[config.mk]
export PLATFORM = asap7
export DESIGN_NAME = strand_sequencer
export DESIGN_NICKNAME = d
export VERILOG_FILES = /design/src/rtl/hydra_pkg.sv /design/src/rtl/strand_cfg_regfile.sv /design/src/rtl/strand_sequencer.sv
export SDC_FILE = /design/constraint.sdc
export NUM_CORES = 1
export LEC_CHECK = 0
export ABC_AREA = 1
export BUFFER_PORTS_ARGS = -buffer_cell BUFx4_ASAP7_75t_R
export CORE_ASPECT_RATIO = 0.75
export CORE_MARGIN = 0.5
export CORE_UTILIZATION = 45
export CORNER = TC
export DETAILED_ROUTE_END_ITERATION = 10
export GPL_TIMING_DRIVEN = 0
export HOLD_SLACK_MARGIN = 15.0
export PLACE_DENSITY = 0.69
export SYNTH_ARGS = -nofsm -noshare
export SYNTH_HDL_FRONTEND = slang
export SYNTH_HIERARCHICAL = 1
export SYNTH_MINIMUM_KEEP_SIZE = 0
export SYNTH_SLANG_ARGS = --single-unit
export TNS_END_PERCENT = 20
[constraint.sdc]
# times in ps, capacitances in fF
create_clock -name clk -period 770 [get_ports clk]
set_clock_uncertainty 15 [all_clocks]
set_input_delay 154 -clock clk [delete_from_list [all_inputs] [get_ports clk]]
set_output_delay 154 -clock clk [all_outputs]
set_load 1 [all_outputs]
[src/rtl/hydra_pkg.sv]
// Shared types and constants for the strand sequencer slice.
// Optional feature macro: HYDRA_SEQ_REVERSE_EN (per-strand reverse scan).
package hydra_pkg;

    localparam int STRAND_PARAM_WIDTH = 16;
    localparam int NUM_STRANDS        = 8;
    localparam int STRAND_SEL_WIDTH   = $clog2(NUM_STRANDS);

    typedef logic [STRAND_PARAM_WIDTH-1:0] sparam_t;

    // Largest length that keeps start + cnt inside the bus width.
    localparam sparam_t LEN_MAX =
        sparam_t'(1) << (STRAND_PARAM_WIDTH - 1);

    typedef enum logic [1:0] {
        ST_IDLE = 2'd0,
        ST_LOAD = 2'd1,
        ST_RUN  = 2'd2,
        ST_DONE = 2'd3
    } seq_state_t;

    typedef struct packed {
        sparam_t offset;
        sparam_t length;
        sparam_t start;
        logic    reverse;
    } strand_cfg_t;

    // Saturate the length, then drop a rotation that lands outside it.
    function automatic strand_cfg_t cfg_sanitize(
        input sparam_t offset,
        input sparam_t length,
        input sparam_t start,
        input logic    reverse
    );
        strand_cfg_t c;
        c.offset  = offset;
        c.length  = (length > LEN_MAX) ? LEN_MAX : length;
        c.start   = (start >= c.length) ? '0 : start;
        c.reverse = reverse;
        return c;
    endfunction

endpackage

[src/rtl/strand_cfg_regfile.sv]
// Per-strand configuration store: one write port, one async read port.
// Entries clear to zero on reset.
module strand_cfg_regfile
    import hydra_pkg::*;
#(
    parameter int ENTRIES = hydra_pkg::NUM_STRANDS,
    parameter int SEL_W   = hydra_pkg::STRAND_SEL_WIDTH
) (
    input  logic              clk,
    input  logic              rst_n,
    input  logic              we_i,
    input  logic [SEL_W-1:0]  waddr_i,
    input  strand_cfg_t       wdata_i,
    input  logic [SEL_W-1:0]  raddr_i,
    output strand_cfg_t       rdata_o
);

    strand_cfg_t mem_q [ENTRIES];

    // Storage array, written only when the sequencer is idle.
    always_ff @(posedge clk or negedge rst_n) begin
        if (!rst_n) begin
            for (int i = 0; i < ENTRIES; i++) begin
                mem_q[i] <= '0;
            end
        end else if (we_i) begin
            mem_q[waddr_i] <= wdata_i;
        end
    end

    assign rdata_o = mem_q[raddr_i];

endmodule

[src/rtl/strand_sequencer.sv]
// Walks every pixel of every configured strand once per frame.
// Optional macro HYDRA_SEQ_REVERSE_EN adds cfg_reverse and descending scans.
module strand_sequencer
    import hydra_pkg::*;
#(
    parameter int NUM_STRANDS        = hydra_pkg::NUM_STRANDS,
    parameter int STRAND_SEL_WIDTH   = hydra_pkg::STRAND_SEL_WIDTH,
    parameter int STRAND_PARAM_WIDTH = hydra_pkg::STRAND_PARAM_WIDTH
) (
    input  logic                          clk,
    input  logic                          rst_n,
    input  logic                          cfg_we,
    input  logic [STRAND_SEL_WIDTH-1:0]   cfg_strand,
    input  logic [STRAND_PARAM_WIDTH-1:0] cfg_offset,
    input  logic [STRAND_PARAM_WIDTH-1:0] cfg_length,
    input  logic [STRAND_PARAM_WIDTH-1:0] cfg_start,
`ifdef HYDRA_SEQ_REVERSE_EN
    input  logic                          cfg_reverse,
`endif
    output logic                          cfg_ack,
    input  logic                          frame_start,
    output logic                          busy,
    output logic                          frame_done,
    output logic                          out_valid,
    input  logic                          out_ready,
    output logic [STRAND_SEL_WIDTH-1:0]   strand_sel,
    output logic [STRAND_PARAM_WIDTH-1:0] strand_offset,
    output logic [STRAND_PARAM_WIDTH-1:0] strand_idx,
    output logic [STRAND_PARAM_WIDTH-1:0] strand_length
);

    localparam logic [STRAND_PARAM_WIDTH-1:0] ONE =
        STRAND_PARAM_WIDTH'(1);
    localparam logic [STRAND_SEL_WIDTH-1:0] SEL_ONE =
        STRAND_SEL_WIDTH'(1);
    localparam logic [STRAND_SEL_WIDTH-1:0] SEL_LAST =
        STRAND_SEL_WIDTH'(NUM_STRANDS - 1);

    seq_state_t state_q, state_d;

    logic [STRAND_SEL_WIDTH-1:0]   sel_q, sel_d;
    logic [STRAND_PARAM_WIDTH-1:0] cnt_q, cnt_d;
    logic [STRAND_PARAM_WIDTH-1:0] idx_q, idx_d;
    logic [STRAND_PARAM_WIDTH-1:0] off_q, off_d;
    logic [STRAND_PARAM_WIDTH-1:0] len_q, len_d;
    logic                          rev_q, rev_d;
    logic                          valid_q, valid_d;
    logic                          ack_q, ack_d;

    logic        cfg_wr;
    logic        wr_rev;
    strand_cfg_t wr_cfg;
    strand_cfg_t rd_cfg;

`ifdef HYDRA_SEQ_REVERSE_EN
    assign wr_rev = cfg_reverse;
`else
    assign wr_rev = 1'b0;
`endif

    assign cfg_wr = cfg_we && (state_q == ST_IDLE);
    assign wr_cfg = cfg_sanitize(cfg_offset, cfg_length,
                                 cfg_start, wr_rev);

    strand_cfg_regfile #(
        .ENTRIES (NUM_STRANDS),
        .SEL_W   (STRAND_SEL_WIDTH)
    ) u_cfg (
        .clk     (clk),
        .rst_n   (rst_n),
        .we_i    (cfg_wr),
        .waddr_i (cfg_strand),
        .wdata_i (wr_cfg),
        .raddr_i (sel_q),
        .rdata_o (rd_cfg)
    );

    // State and registered output bus.
    always_ff @(posedge clk or negedge rst_n) begin
        if (!rst_n) begin
            state_q <= ST_IDLE;
            sel_q   <= '0;
            cnt_q   <= '0;
            idx_q   <= '0;
            off_q   <= '0;
            len_q   <= '0;
            rev_q   <= 1'b0;
            valid_q <= 1'b0;
            ack_q   <= 1'b0;
        end else begin
            state_q <= state_d;
            sel_q   <= sel_d;
            cnt_q   <= cnt_d;
            idx_q   <= idx_d;
            off_q   <= off_d;
            len_q   <= len_d;
            rev_q   <= rev_d;
            valid_q <= valid_d;
            ack_q   <= ack_d;
        end
    end

    // Scan sequencing: strand load, pixel stepping, frame end.
    always_comb begin
        state_d = state_q;
        sel_d   = sel_q;
        cnt_d   = cnt_q;
        idx_d   = idx_q;
        off_d   = off_q;
        len_d   = len_q;
        rev_d   = rev_q;
        valid_d = valid_q;
        ack_d   = cfg_wr;

        unique case (state_q)
            ST_IDLE: begin
                if (frame_start) begin
                    state_d = ST_LOAD;
                    sel_d   = '0;
                end
            end
            ST_LOAD: begin
                off_d = rd_cfg.offset;
                len_d = rd_cfg.length;
                rev_d = rd_cfg.reverse;
                cnt_d = '0;
                if (rd_cfg.length == '0) begin
                    if (sel_q == SEL_LAST) begin
                        state_d = ST_DONE;
                    end else begin
                        sel_d = sel_q + SEL_ONE;
                    end
                end else begin
                    state_d = ST_RUN;
                    valid_d = 1'b1;
                    if (rd_cfg.reverse) begin
                        idx_d = rd_cfg.start
                              + rd_cfg.length - ONE;
                    end else begin
                        idx_d = rd_cfg.start;
                    end
                end
            end
            ST_RUN: begin
                if (valid_q && out_ready) begin
                    if (cnt_q == len_q - ONE) begin
                        valid_d = 1'b0;
                        if (sel_q == SEL_LAST) begin
                            state_d = ST_DONE;
                        end else begin
                            state_d = ST_LOAD;
                            sel_d   = sel_q + SEL_ONE;
                        end
                    end else begin
                        cnt_d = cnt_q + ONE;
                        idx_d = rev_q ? (idx_q - ONE)
                                      : (idx_q + ONE);
                    end
                end
            end
            ST_DONE: begin
                state_d = ST_IDLE;
            end
            default: begin
                state_d = ST_IDLE;
            end
        endcase
    end

    assign cfg_ack       = ack_q;
    assign busy          = (state_q != ST_IDLE);
    assign frame_done    = (state_q == ST_DONE);
    assign out_valid     = valid_q;
    assign strand_sel    = sel_q;
    assign strand_offset = off_q;
    assign strand_idx    = idx_q;
    assign strand_length = len_q;

endmodule

==> metrics, run 1 <==
VDD IR-drop max 0.00323 V; core area 972 sq um; adder-cell share of the synthesized area 0.00288; CP Data Required Time 842 ps; GRT Overall Usage 0.123; drt drc 0; Post-synth ARST share 1.00; max incr delay on CP 68 ps; CP endpoint kind flop; number of setup buffers added after CTS 0; failing checks slew limit; first drt pass iteration count 4; WL per Instance 2.52 um; Die Wd 37.1 um; largest family of logic cells by synthesized area simple AND/OR/NAND/NOR gates; total die area 1040 sq um; top-level port count 111; Fmax 1490 MHz; CTS clk-pin slew, worst paths 18 ps; sequential element share of the synthesized area 0.400; YS warnings 33; Commonest cells post-synth 514 x NOR2x1, 464 x DFFASRHQNx1, 459 x INVx1, 445 x NAND2x1, 277 x OAI21x1; First DRT Iteration DRCs 424; outcome finished with violations; Leak Pwr 401 nW; unrepaired setup endpoints after global routing false; Post-DP HPWL 7980 um; TritonCTS Buffers 26; Crit path max-delay family simple AND/OR/NAND/NOR gates; largest net degree at the start of global routing 121; Clock Sinks 464; cell chain of the critical path INVx1 -> BUFx6f -> BUFx4f -> BUFx2 -> AND2x2 -> NOR2x1 -> OAI21x1 -> NAND2x1 -> XOR2x2 -> NOR2x1 -> FAx1 -> INVx1 -> FAx1 -> AOI21x1 -> AOI21x1 -> NOR3x1 -> OAI21x1 -> AND2x2 -> OAI21x1 -> OAI21x1 -> NAND3x1 -> NAND2x1; clock latency on the worst-skew pair 105 ps; H-tree levels 1; Initial Util 0.453; largest area contributor in the netlist DFFASRHQNx1; WP buf/inv 5; area share of the leading cell type in the synthesized netlist 0.400; first-pass GRT wire length 15900 um; Die Y 28.1 um; Crit Path Max Fanout 10; Max Transition Viols Final 65; Yosys reg bits 464; hold buffers post-CTS 0; share of layout cells above drive strength 1 0.221; syn_area_per_cell 0.131 sq um; Resized cells post-CTS 0; pre-CTS setup slack 94.3 ps; Avg Vias per Cell 7.21; row count 100; measured slew at the worst slew-check pin 389 ps; Remaining Overflow, GRT 0; fin crit share 0.870; number of library cell types mapped by synthesis 43; most frequent CP cell OAI21x1; dominant synthesized flop cell DFFASRHQNx1; Syn-to-layout area delta 11.8%; CTS Buffer Depth 3; synthesized netlist cell count 3370; most common cell in the netlist NOR2x1; GP Congestion 0.595; slowest stage cell on the critical path DFFASRHQNx1; CTS tree done; Root Buffer BUFx8; Max-cap violations 0; max_slew headroom -0.216; simple-gate portion of the synthesized area 0.245; Nets 4039; Cell Pwr Density 5970 nW/um^2; compound-cell area share of the yosys netlist 0.223; final setup fails 0; ant diodes 0; post-synthesis xor/xnor area fraction 0.0332; critical path class flop to flop; setup ws final 100 ps; Routed Antenna Nets 0; vias in the first global route 26514; port bufs 110; Synth Cell Area 440 sq um; Worst Hold Class flop to flop; Tmin final 670 ps; Detailed Route WL 10700 um; Setup crit start kind flop; Hold Vio Cnt, Final 0; via count 30662; Synth area leaders DFFASRHQNx1 40%, NOR2x1 10%, NAND2x1 8.8%; Worst EP arrival 741 ps; Setup TNS Final 0 ps
cells by family (layout without fill, tap and decap cells):
| kind of cell | count (synthesis) | in the layout |
|---|---|---|
| XOR/XNOR | 91 | 91 |
| adder cells (fa/ha/maj) | 8 | 8 |
| flip-flops | 464 | 464 |
| other | 3 | 470 |
| buffers and inverters | 693 | 856 |
| AND/OR/NAND/NOR | 1182 | 1182 |
| AO/OA/AOI/OAI | 929 | 929 |
layer usage:
layer / part of all wire / vias up / global-route usage / wire length (um)
M7: 0 / - / 0 / 0
M6: 0 / 0 / 0 / 0
M5: 0.014 / 0 / 0.0119 / 147
M4: 0.15 / 115 / 0.0408 / 1570
M3: 0.44 / 2055 / 0.225 / 4740
M2: 0.40 / 17277 / 0.328 / 4260
M1: - / 11215 / - / -
cells in the final DEF, fill, tap and decap left out, drive strengths merged, types with 13 or more instances in the layout:
cell | netlist | routed
TIEHI | 2 | 464
OAI21 | 277 | 277
OAI22 | 13 | 13
NAND3 | 31 | 31
AO21 | 360 | 360
INV | 506 | 518
XOR2 | 64 | 64
NOR2 | 520 | 520
NAND2 | 455 | 455
AOI21 | 135 | 135
XNOR2 | 27 | 27
DFFASRHQN | 464 | 464
OA21 | 130 | 130
AND2 | 131 | 131
BUF | 187 | 337
registers in the layout, indices dropped and copies added, names as in the netlist, 2 cells and up:
signal         count
strand_sel         3
u_cfg/mem_q      392
strand_idx        16
cnt_q             16
strand_offset     16
strand_length     16
state_q            2
final timing paths:
path,slack [ps],depth (start not counted),startpoint,end
worst max register to register,100,22,strand_sel[1]$_DFFE_PN0P_,strand_idx[14]$_DFFE_PN0P_
worst max-delay path,100,22,strand_sel[1]$_DFFE_PN0P_,strand_idx[14]$_DFFE_PN0P_
worst min register to register,46,1,cnt_q[11]$_DFFE_PN0P_,cnt_q[11]$_DFFE_PN0P_
worst min-delay path,46,1,cnt_q[11]$_DFFE_PN0P_,cnt_q[11]$_DFFE_PN0P_
max in group asynchronous,313,4,rst_n,strand_offset[13]$_DFFE_PN0P_
min in group asynchronous,59,2,rst_n,strand_idx[1]$_DFFE_PN0P_
power by group:
| group | switching [mW] | leakage, nW | internal (mW) | total [mW] |
|---|---|---|---|---|
| Sequential | 0.0589 | 73.0 | 0.650 | 0.709 |
| Clock | 0.268 | 15.6 | 0.257 | 0.524 |
| Combinational | 1.02 | 313 | 0.681 | 1.70 |
final cells by class:
| type | count | area [sq um] |
|---|---|---|
| fill | 5273 | 481 |
| tap | 251 | 7.32 |
| tie | 470 | 20.6 |
| inverter | 506 | 22.9 |
| clock inverter | 13 | 1.41 |
| multi-input combinational | 2210 | 222 |
| clock buffer | 35 | 9.13 |
| sequential | 464 | 176 |
| buffer | 187 | 19.5 |
| timing repair buffer | 115 | 13.5 |
through the flow:
step | cell area, sq um | hold slack (ps) | std cells | power [mW] | utilization
after floorplan | 460 | 44.4 | 3837 | 2.16 | -
after CTS | 491 | 45.9 | 4250 | 2.93 | 0.505
after detailed placement | 481 | 46.6 | 4202 | 2.42 | 0.495
after global placement | 479 | 45.6 | 4198 | 2.41 | 0.493
after global routing | 492 | 47.0 | 4251 | 3.04 | 0.506
final | 492 | 45.8 | 4251 | 2.94 | 0.506
No activity file was read; power rests on OpenSTA's default activity.
==> run 2: changes to the inputs <==
==> constraint.sdc (replaced) <==
# times in ps, capacitances in fF
create_clock -name clk -period 650 [get_ports clk]
set_clock_uncertainty 15 [all_clocks]
set_input_delay 130 -clock clk [delete_from_list [all_inputs] [get_ports clk]]
set_output_delay 130 -clock clk [all_outputs]
set_load 1 [all_outputs]
==> run 2 against run 1 <==
  * The run still ends with slew limit unresolved
  * Fmax grew 7.5%
  * Via count grew 0.16%
  * Global-route usage is essentially flat
  * Sequential share of layout area shrank 0.058 points
  * Clock power grew 19%
  * Sequential power grew 19%
  * Critical path type unchanged
  * Largest cell class unchanged
==> metrics, run 2 (same netlist as run 1, synthesis figures left out) <==
TritonCTS Buffers 26; Initial Util 0.453; Root Buffer BUFx8; ant diodes 0; clock latency on the worst-skew pair 105 ps; Nets 4044; most common cell after layout, fill and taps aside NOR2x1; Final Instance Area 493 sq um; share of layout cells above drive strength 1 0.223; Setup crit start kind flop; WL per Instance 2.52 um; first drt pass iteration count 4; Detailed Route WL 10700 um; First DRT Iteration DRCs 450; core area 972 sq um; critical path class flop to flop; total die area 1040 sq um; Remaining Overflow, GRT 0; Hold Vio Cnt, Final 0; Setup TNS Final 0 ps; Crit Path Max Fanout 10; via count 30710; CTS clk-pin slew, worst paths 18 ps; Syn-to-layout area delta 12.0%; Tmin final 623 ps; Clock Sinks 464; VDD IR-drop max 0.00384 V; worst hold margin 34.8 ps; Avg Vias per Cell 7.22; row count 100; Post-Layout Cell Count 4256; Worst EP arrival 695 ps; Worst Hold Class input port to async pin; Max Transition Viols Final 57; CP Data Required Time 721 ps; Max-cap violations 0; drt drc 0; crit path launch strand_sel[1]$_DFFE_PN0P_; setup ws final 26.7 ps; largest net degree at the start of global routing 121; CTS Buffer Depth 3; Die Y 28.1 um; Cell Pwr Density 7110 nW/um^2; most frequent cells in the layout 514 x NOR2x1, 464 x DFFASRHQNx1, 464 x TIEHIx1, 456 x INVx1, 443 x NAND2x1; hold buffers post-CTS 0; measured slew at the worst slew-check pin 363 ps; fin crit share 0.959; first-pass GRT wire length 15900 um; placed cell count 4202; max reg flops 392; max_slew headroom -0.134; GRT Overall Usage 0.123; top-level port count 111; Top reg by flops u_cfg/mem_q; Leak Pwr 403 nW; CP endpoint kind flop; final setup fails 0; vias in the first global route 26513; H-tree levels 1; pre-CTS setup slack -25.7 ps; Fmax 1600 MHz; CTS tree done; port bufs 110; Routed Antenna Nets 0; failing checks slew limit; worst r2r src strand_sel[1]$_DFFE_PN0P_; Post-DP HPWL 7980 um; Die Wd 37.1 um; outcome finished with violations; GP Congestion 0.595; placed cell areas 481 sq um
## run 2: final cells by class
class,instances,area (sq um)
fillers,5276,480
multi-input cells,2210,222
flip-flops and latches,464,176
inverters,506,22.9
tie cells,470,20.6
plain buffers,187,19.7
repair buffers,120,14.0
clock buffers,35,9.13
well taps,251,7.32
clock inverters,13,1.41
## run 2: worst max-delay path, cell delays in order, from the launching register on
cell,delay (ps)
DFFASRHQNx1,72
INVx2,24
BUFx6f,25
BUFx4f,29
BUFx3,31
AND2x2,26
NOR2x1,15
OAI21x1,22
NAND2x2,18
XOR2x2,40
NOR2x1,19
FAx1,31
INVx1,19
FAx1,32
AOI21x1,21
AOI21x1,24
NOR3x1,30
OAI21x1,23
AND2x2,25
OAI21x1,14
OAI21x1,13
NAND3x1,13
NAND2x1,14
## run 2: report_power, final
part | internal, mW | total, mW | leakage [nW] | switching (mW)
clock network | 0.304 | 0.621 | 15.6 | 0.317
registers | 0.770 | 0.841 | 73.0 | 0.0702
logic | 0.824 | 2.04 | 314 | 1.21
total | 1.90 | 3.50 | 403 | 1.60
## run 2: per-stage QoR
stage / utilization / power (mW)
after global routing: 0.507 / 3.63
after floorplan: - / 2.56
after CTS: 0.505 / 3.48
final: 0.507 / 3.50
after global placement: 0.493 / 2.85
after detailed placement: 0.495 / 2.86
## run 2: repair_timing
| item | CTS | global route |
|---|---|---|
| setup buffers | 1 | 4 |
| endpoints found under the setup margin | 4 | 13 |
| pin swaps | 1 | 4 |
| resized for setup | 2 | 9 |
| gates cloned | 0 | 0 |
## run 2: routing by layer
layer  wire length (um)  global-route usage  up-vias
M2                 4270               0.328    17279
M7                    0                   0        -
M6                    3                   0        0
M3                 4730               0.225     2086
M4                 1550              0.0408      116
M1                    -                   -    11225
M5                  146              0.0119        4
## run 2: worst paths after layout
kind | end | cells after the start | slack, ps
hold / removal | strand_idx[1]$_DFFE_PN0P_ | 2 | 35
setup / recovery | strand_idx[14]$_DFFE_PN0P_ | 22 | 27
hold reg to reg | cnt_q[11]$_DFFE_PN0P_ | 1 | 46
max in group asynchronous | strand_offset[13]$_DFFE_PN0P_ | 4 | 224
min in group clk | u_cfg/mem_q[292]$_DFFE_PN0P_ | 2 | 42
setup reg to reg | strand_idx[14]$_DFFE_PN0P_ | 22 | 27
==> run 3: changes to the inputs <==
--- a/config.mk
+++ b/config.mk
@@ -7,14 +7,16 @@
 export LEC_CHECK = 0
 export ABC_AREA = 1
 export BUFFER_PORTS_ARGS = -buffer_cell BUFx4_ASAP7_75t_R
+export CELL_PAD_IN_SITES_DETAIL_PLACEMENT = 2
+export CELL_PAD_IN_SITES_GLOBAL_PLACEMENT = 2
 export CORE_ASPECT_RATIO = 0.75
 export CORE_MARGIN = 0.5
-export CORE_UTILIZATION = 45
+export CORE_UTILIZATION = 43
 export CORNER = TC
 export DETAILED_ROUTE_END_ITERATION = 10
 export GPL_TIMING_DRIVEN = 0
 export HOLD_SLACK_MARGIN = 15.0
-export PLACE_DENSITY = 0.69
+export PLACE_DENSITY = 0.89
 export SYNTH_ARGS = -nofsm -noshare
 export SYNTH_HDL_FRONTEND = slang
 export SYNTH_HIERARCHICAL = 1
==> run 3 against run 2 <==
  * The flow now finishes without violations
  * Worst setup slack lost 13 ps
  * Final cell count grew 0.28%
  * Clock-buffer cell count is the same
  * Combinational power grew 2%
  * Routed wire length grew 16%
  * Critical path type unchanged
==> metrics, run 3 (same netlist as run 1, synthesis figures left out) <==
outcome completed; FILL cells 6852; critical path class flop to flop; H-tree levels 1; slowest stage cell on the critical path DFFASRHQNx1; Max-cap violations 0; vias in the first global route 28781; max_slew headroom 0.0147; max reg flops 392; Cell Pwr Density 7250 nW/um^2; most frequent CP cell OAI21x1; First DRT Iteration DRCs 488; placed cell areas 481 sq um; multi-input logic area 222 sq um; top-level port count 111; most common cell after layout, fill and taps aside NOR2x1; final setup fails 0; setup ws final 13.6 ps; clock latency on the worst-skew pair 107 ps; Hold Vio Cnt, Final 0; via count 31918; Max Transition Viols Final 0; ant diodes 0; Worst Hold Class input port to async pin; first-pass GRT wire length 18000 um; Avg Vias per Cell 7.48; cell chain of the critical path INVx2 -> BUFx6f -> BUFx4f -> BUFx2 -> AND2x2 -> NOR2x1 -> OAI21x1 -> NAND2x2 -> XOR2x2 -> NOR2x1 -> FAx1 -> INVx1 -> FAx1 -> AOI21x1 -> AOI21x1 -> NOR3x1 -> OAI21x1 -> AND2x2 -> OAI21x1 -> OAI21x1 -> NAND3x1 -> NAND2x1; total die area 1090 sq um; Detailed Route WL 12400 um; Die Y 28.7 um; drt drc 0; measured slew at the worst slew-check pin 315 ps; core area 1020 sq um; fin crit share 0.979; CTS clk-pin slew, worst paths 19 ps; CP Data Required Time 717 ps; GRT Overall Usage 0.135; port bufs 110; max incr delay on CP 67 ps; Die Wd 37.9 um; Routed Antenna Nets 0; share of layout cells above drive strength 1 0.224; first drt pass iteration count 4; Top reg by flops u_cfg/mem_q; Leak Pwr 404 nW; WL per Instance 2.91 um; row count 102; GP Congestion 0.577; Clock Sinks 464; CP endpoint kind flop; Nets 4051; Remaining Overflow, GRT 0; Reg area 176 sq um; Crit Path Max Fanout 10; Final Instance Area 494 sq um; VDD IR-drop max 0.00321 V; Root Buffer BUFx8; Setup crit start kind flop; Initial Util 0.433; pre-CTS setup slack -36.2 ps; Post-DP HPWL 9190 um; Fmax 1570 MHz; Worst EP arrival 703 ps; largest net degree at the start of global routing 119; most frequent cells in the layout 514 x NOR2x1, 464 x DFFASRHQNx1, 464 x TIEHIx1, 456 x INVx1, 443 x NAND2x1; CTS Buffer Depth 3; CTS tree done; unrepaired setup endpoints after global routing true; Tmin final 636 ps; Syn-to-layout area delta 12.2%; TritonCTS Buffers 27
[run 3: cell count changes in the layout (fill, tap and decap cells not counted), sizes merged]
cell / change
CKINVDC: +1
BUF: +6
[run 3: what timing repair did]
item | CTS | global route
endpoints found under the setup margin | 15 | 16
hold buffers | 1 | 0
gates resized for setup | 3 | 4
setup buffers | 2 | 9
pin swaps | 1 | 4
hold endpoints to repair | 11 | 0
gates cloned | 0 | 0
[run 3: metrics by stage]
| stage | hold slack, ps | setup TNS (ps) | cells | total power, mW | utilization |
|---|---|---|---|---|---|
| after floorplan | 44.4 | 0 | 3837 | 2.56 | - |
| after global placement | 45.9 | -4917 | 4203 | 2.87 | 0.472 |
| after detailed placement | 46.9 | -125 | 4207 | 2.91 | 0.474 |
| after CTS | 21.5 | 0 | 4259 | 3.56 | 0.485 |
| after global routing | 20.7 | -15.2 | 4268 | 3.71 | 0.486 |
| final | 25.8 | 0 | 4268 | 3.58 | 0.486 |
[run 3: worst max-delay path, delay by kind of cell (launching register included)]
family | cells | cell delay (ps)
flops | 1 | 67
buf+inv | 5 | 129
compound gates | 6 | 115
simple gates | 8 | 165
xor+xnor | 1 | 41
fa+ha+maj | 2 | 68
[run 3: report_power, final]
| part | internal (mW) | switching [mW] | total (mW) | leakage (nW) |
|---|---|---|---|---|
| logic | 0.831 | 1.25 | 2.09 | 314 |
| registers | 0.770 | 0.0720 | 0.842 | 73.0 |
| clock network | 0.323 | 0.329 | 0.652 | 16.7 |
| total | 1.92 | 1.66 | 3.58 | 404 |
[run 3: worst paths after layout]
kind / startpoint / endpoint / slack, ps / cells past startpoint
max in group asynchronous: rst_n / u_cfg/mem_q[180]$_DFFE_PN0P_ / 252 / 5
worst min register to register: cnt_q[9]$_DFFE_PN0P_ / cnt_q[9]$_DFFE_PN0P_ / 46 / 1
worst min-delay path: rst_n / strand_idx[2]$_DFFE_PN0P_ / 26 / 2
min in group clk: cfg_offset[3] / u_cfg/mem_q[85]$_DFFE_PN0P_ / 40 / 2
worst max-delay path: strand_sel[1]$_DFFE_PN0P_ / strand_idx[14]$_DFFE_PN0P_ / 14 / 22
worst max register to register: strand_sel[1]$_DFFE_PN0P_ / strand_idx[14]$_DFFE_PN0P_ / 14 / 22
[run 3: layout make-up]
type / instances / share of cell area
Multi-Input combinational cell: 2210 / 0.449
Sequential cell: 464 / 0.356
Inverter: 506 / 0.0464
Tie cell: 470 / 0.0416
Buffer: 187 / 0.0395
Timing Repair Buffer: 126 / 0.0286
Clock buffer: 35 / 0.0194
Tap cell: 256 / 0.0151
Clock inverter: 14 / 0.00366
[run 3: metal layers]
metal | vias up | part of all wire | routed length, um | GRT usage
M7 | - | 0.00048 | 6 | 0
M6 | 2 | 0 | 0 | 0
M5 | 2 | 0.012 | 148 | 0.0117
M4 | 121 | 0.10 | 1250 | 0.0287
M3 | 1754 | 0.49 | 6100 | 0.279
M2 | 18800 | 0.40 | 4900 | 0.338
M1 | 11239 | - | - | -
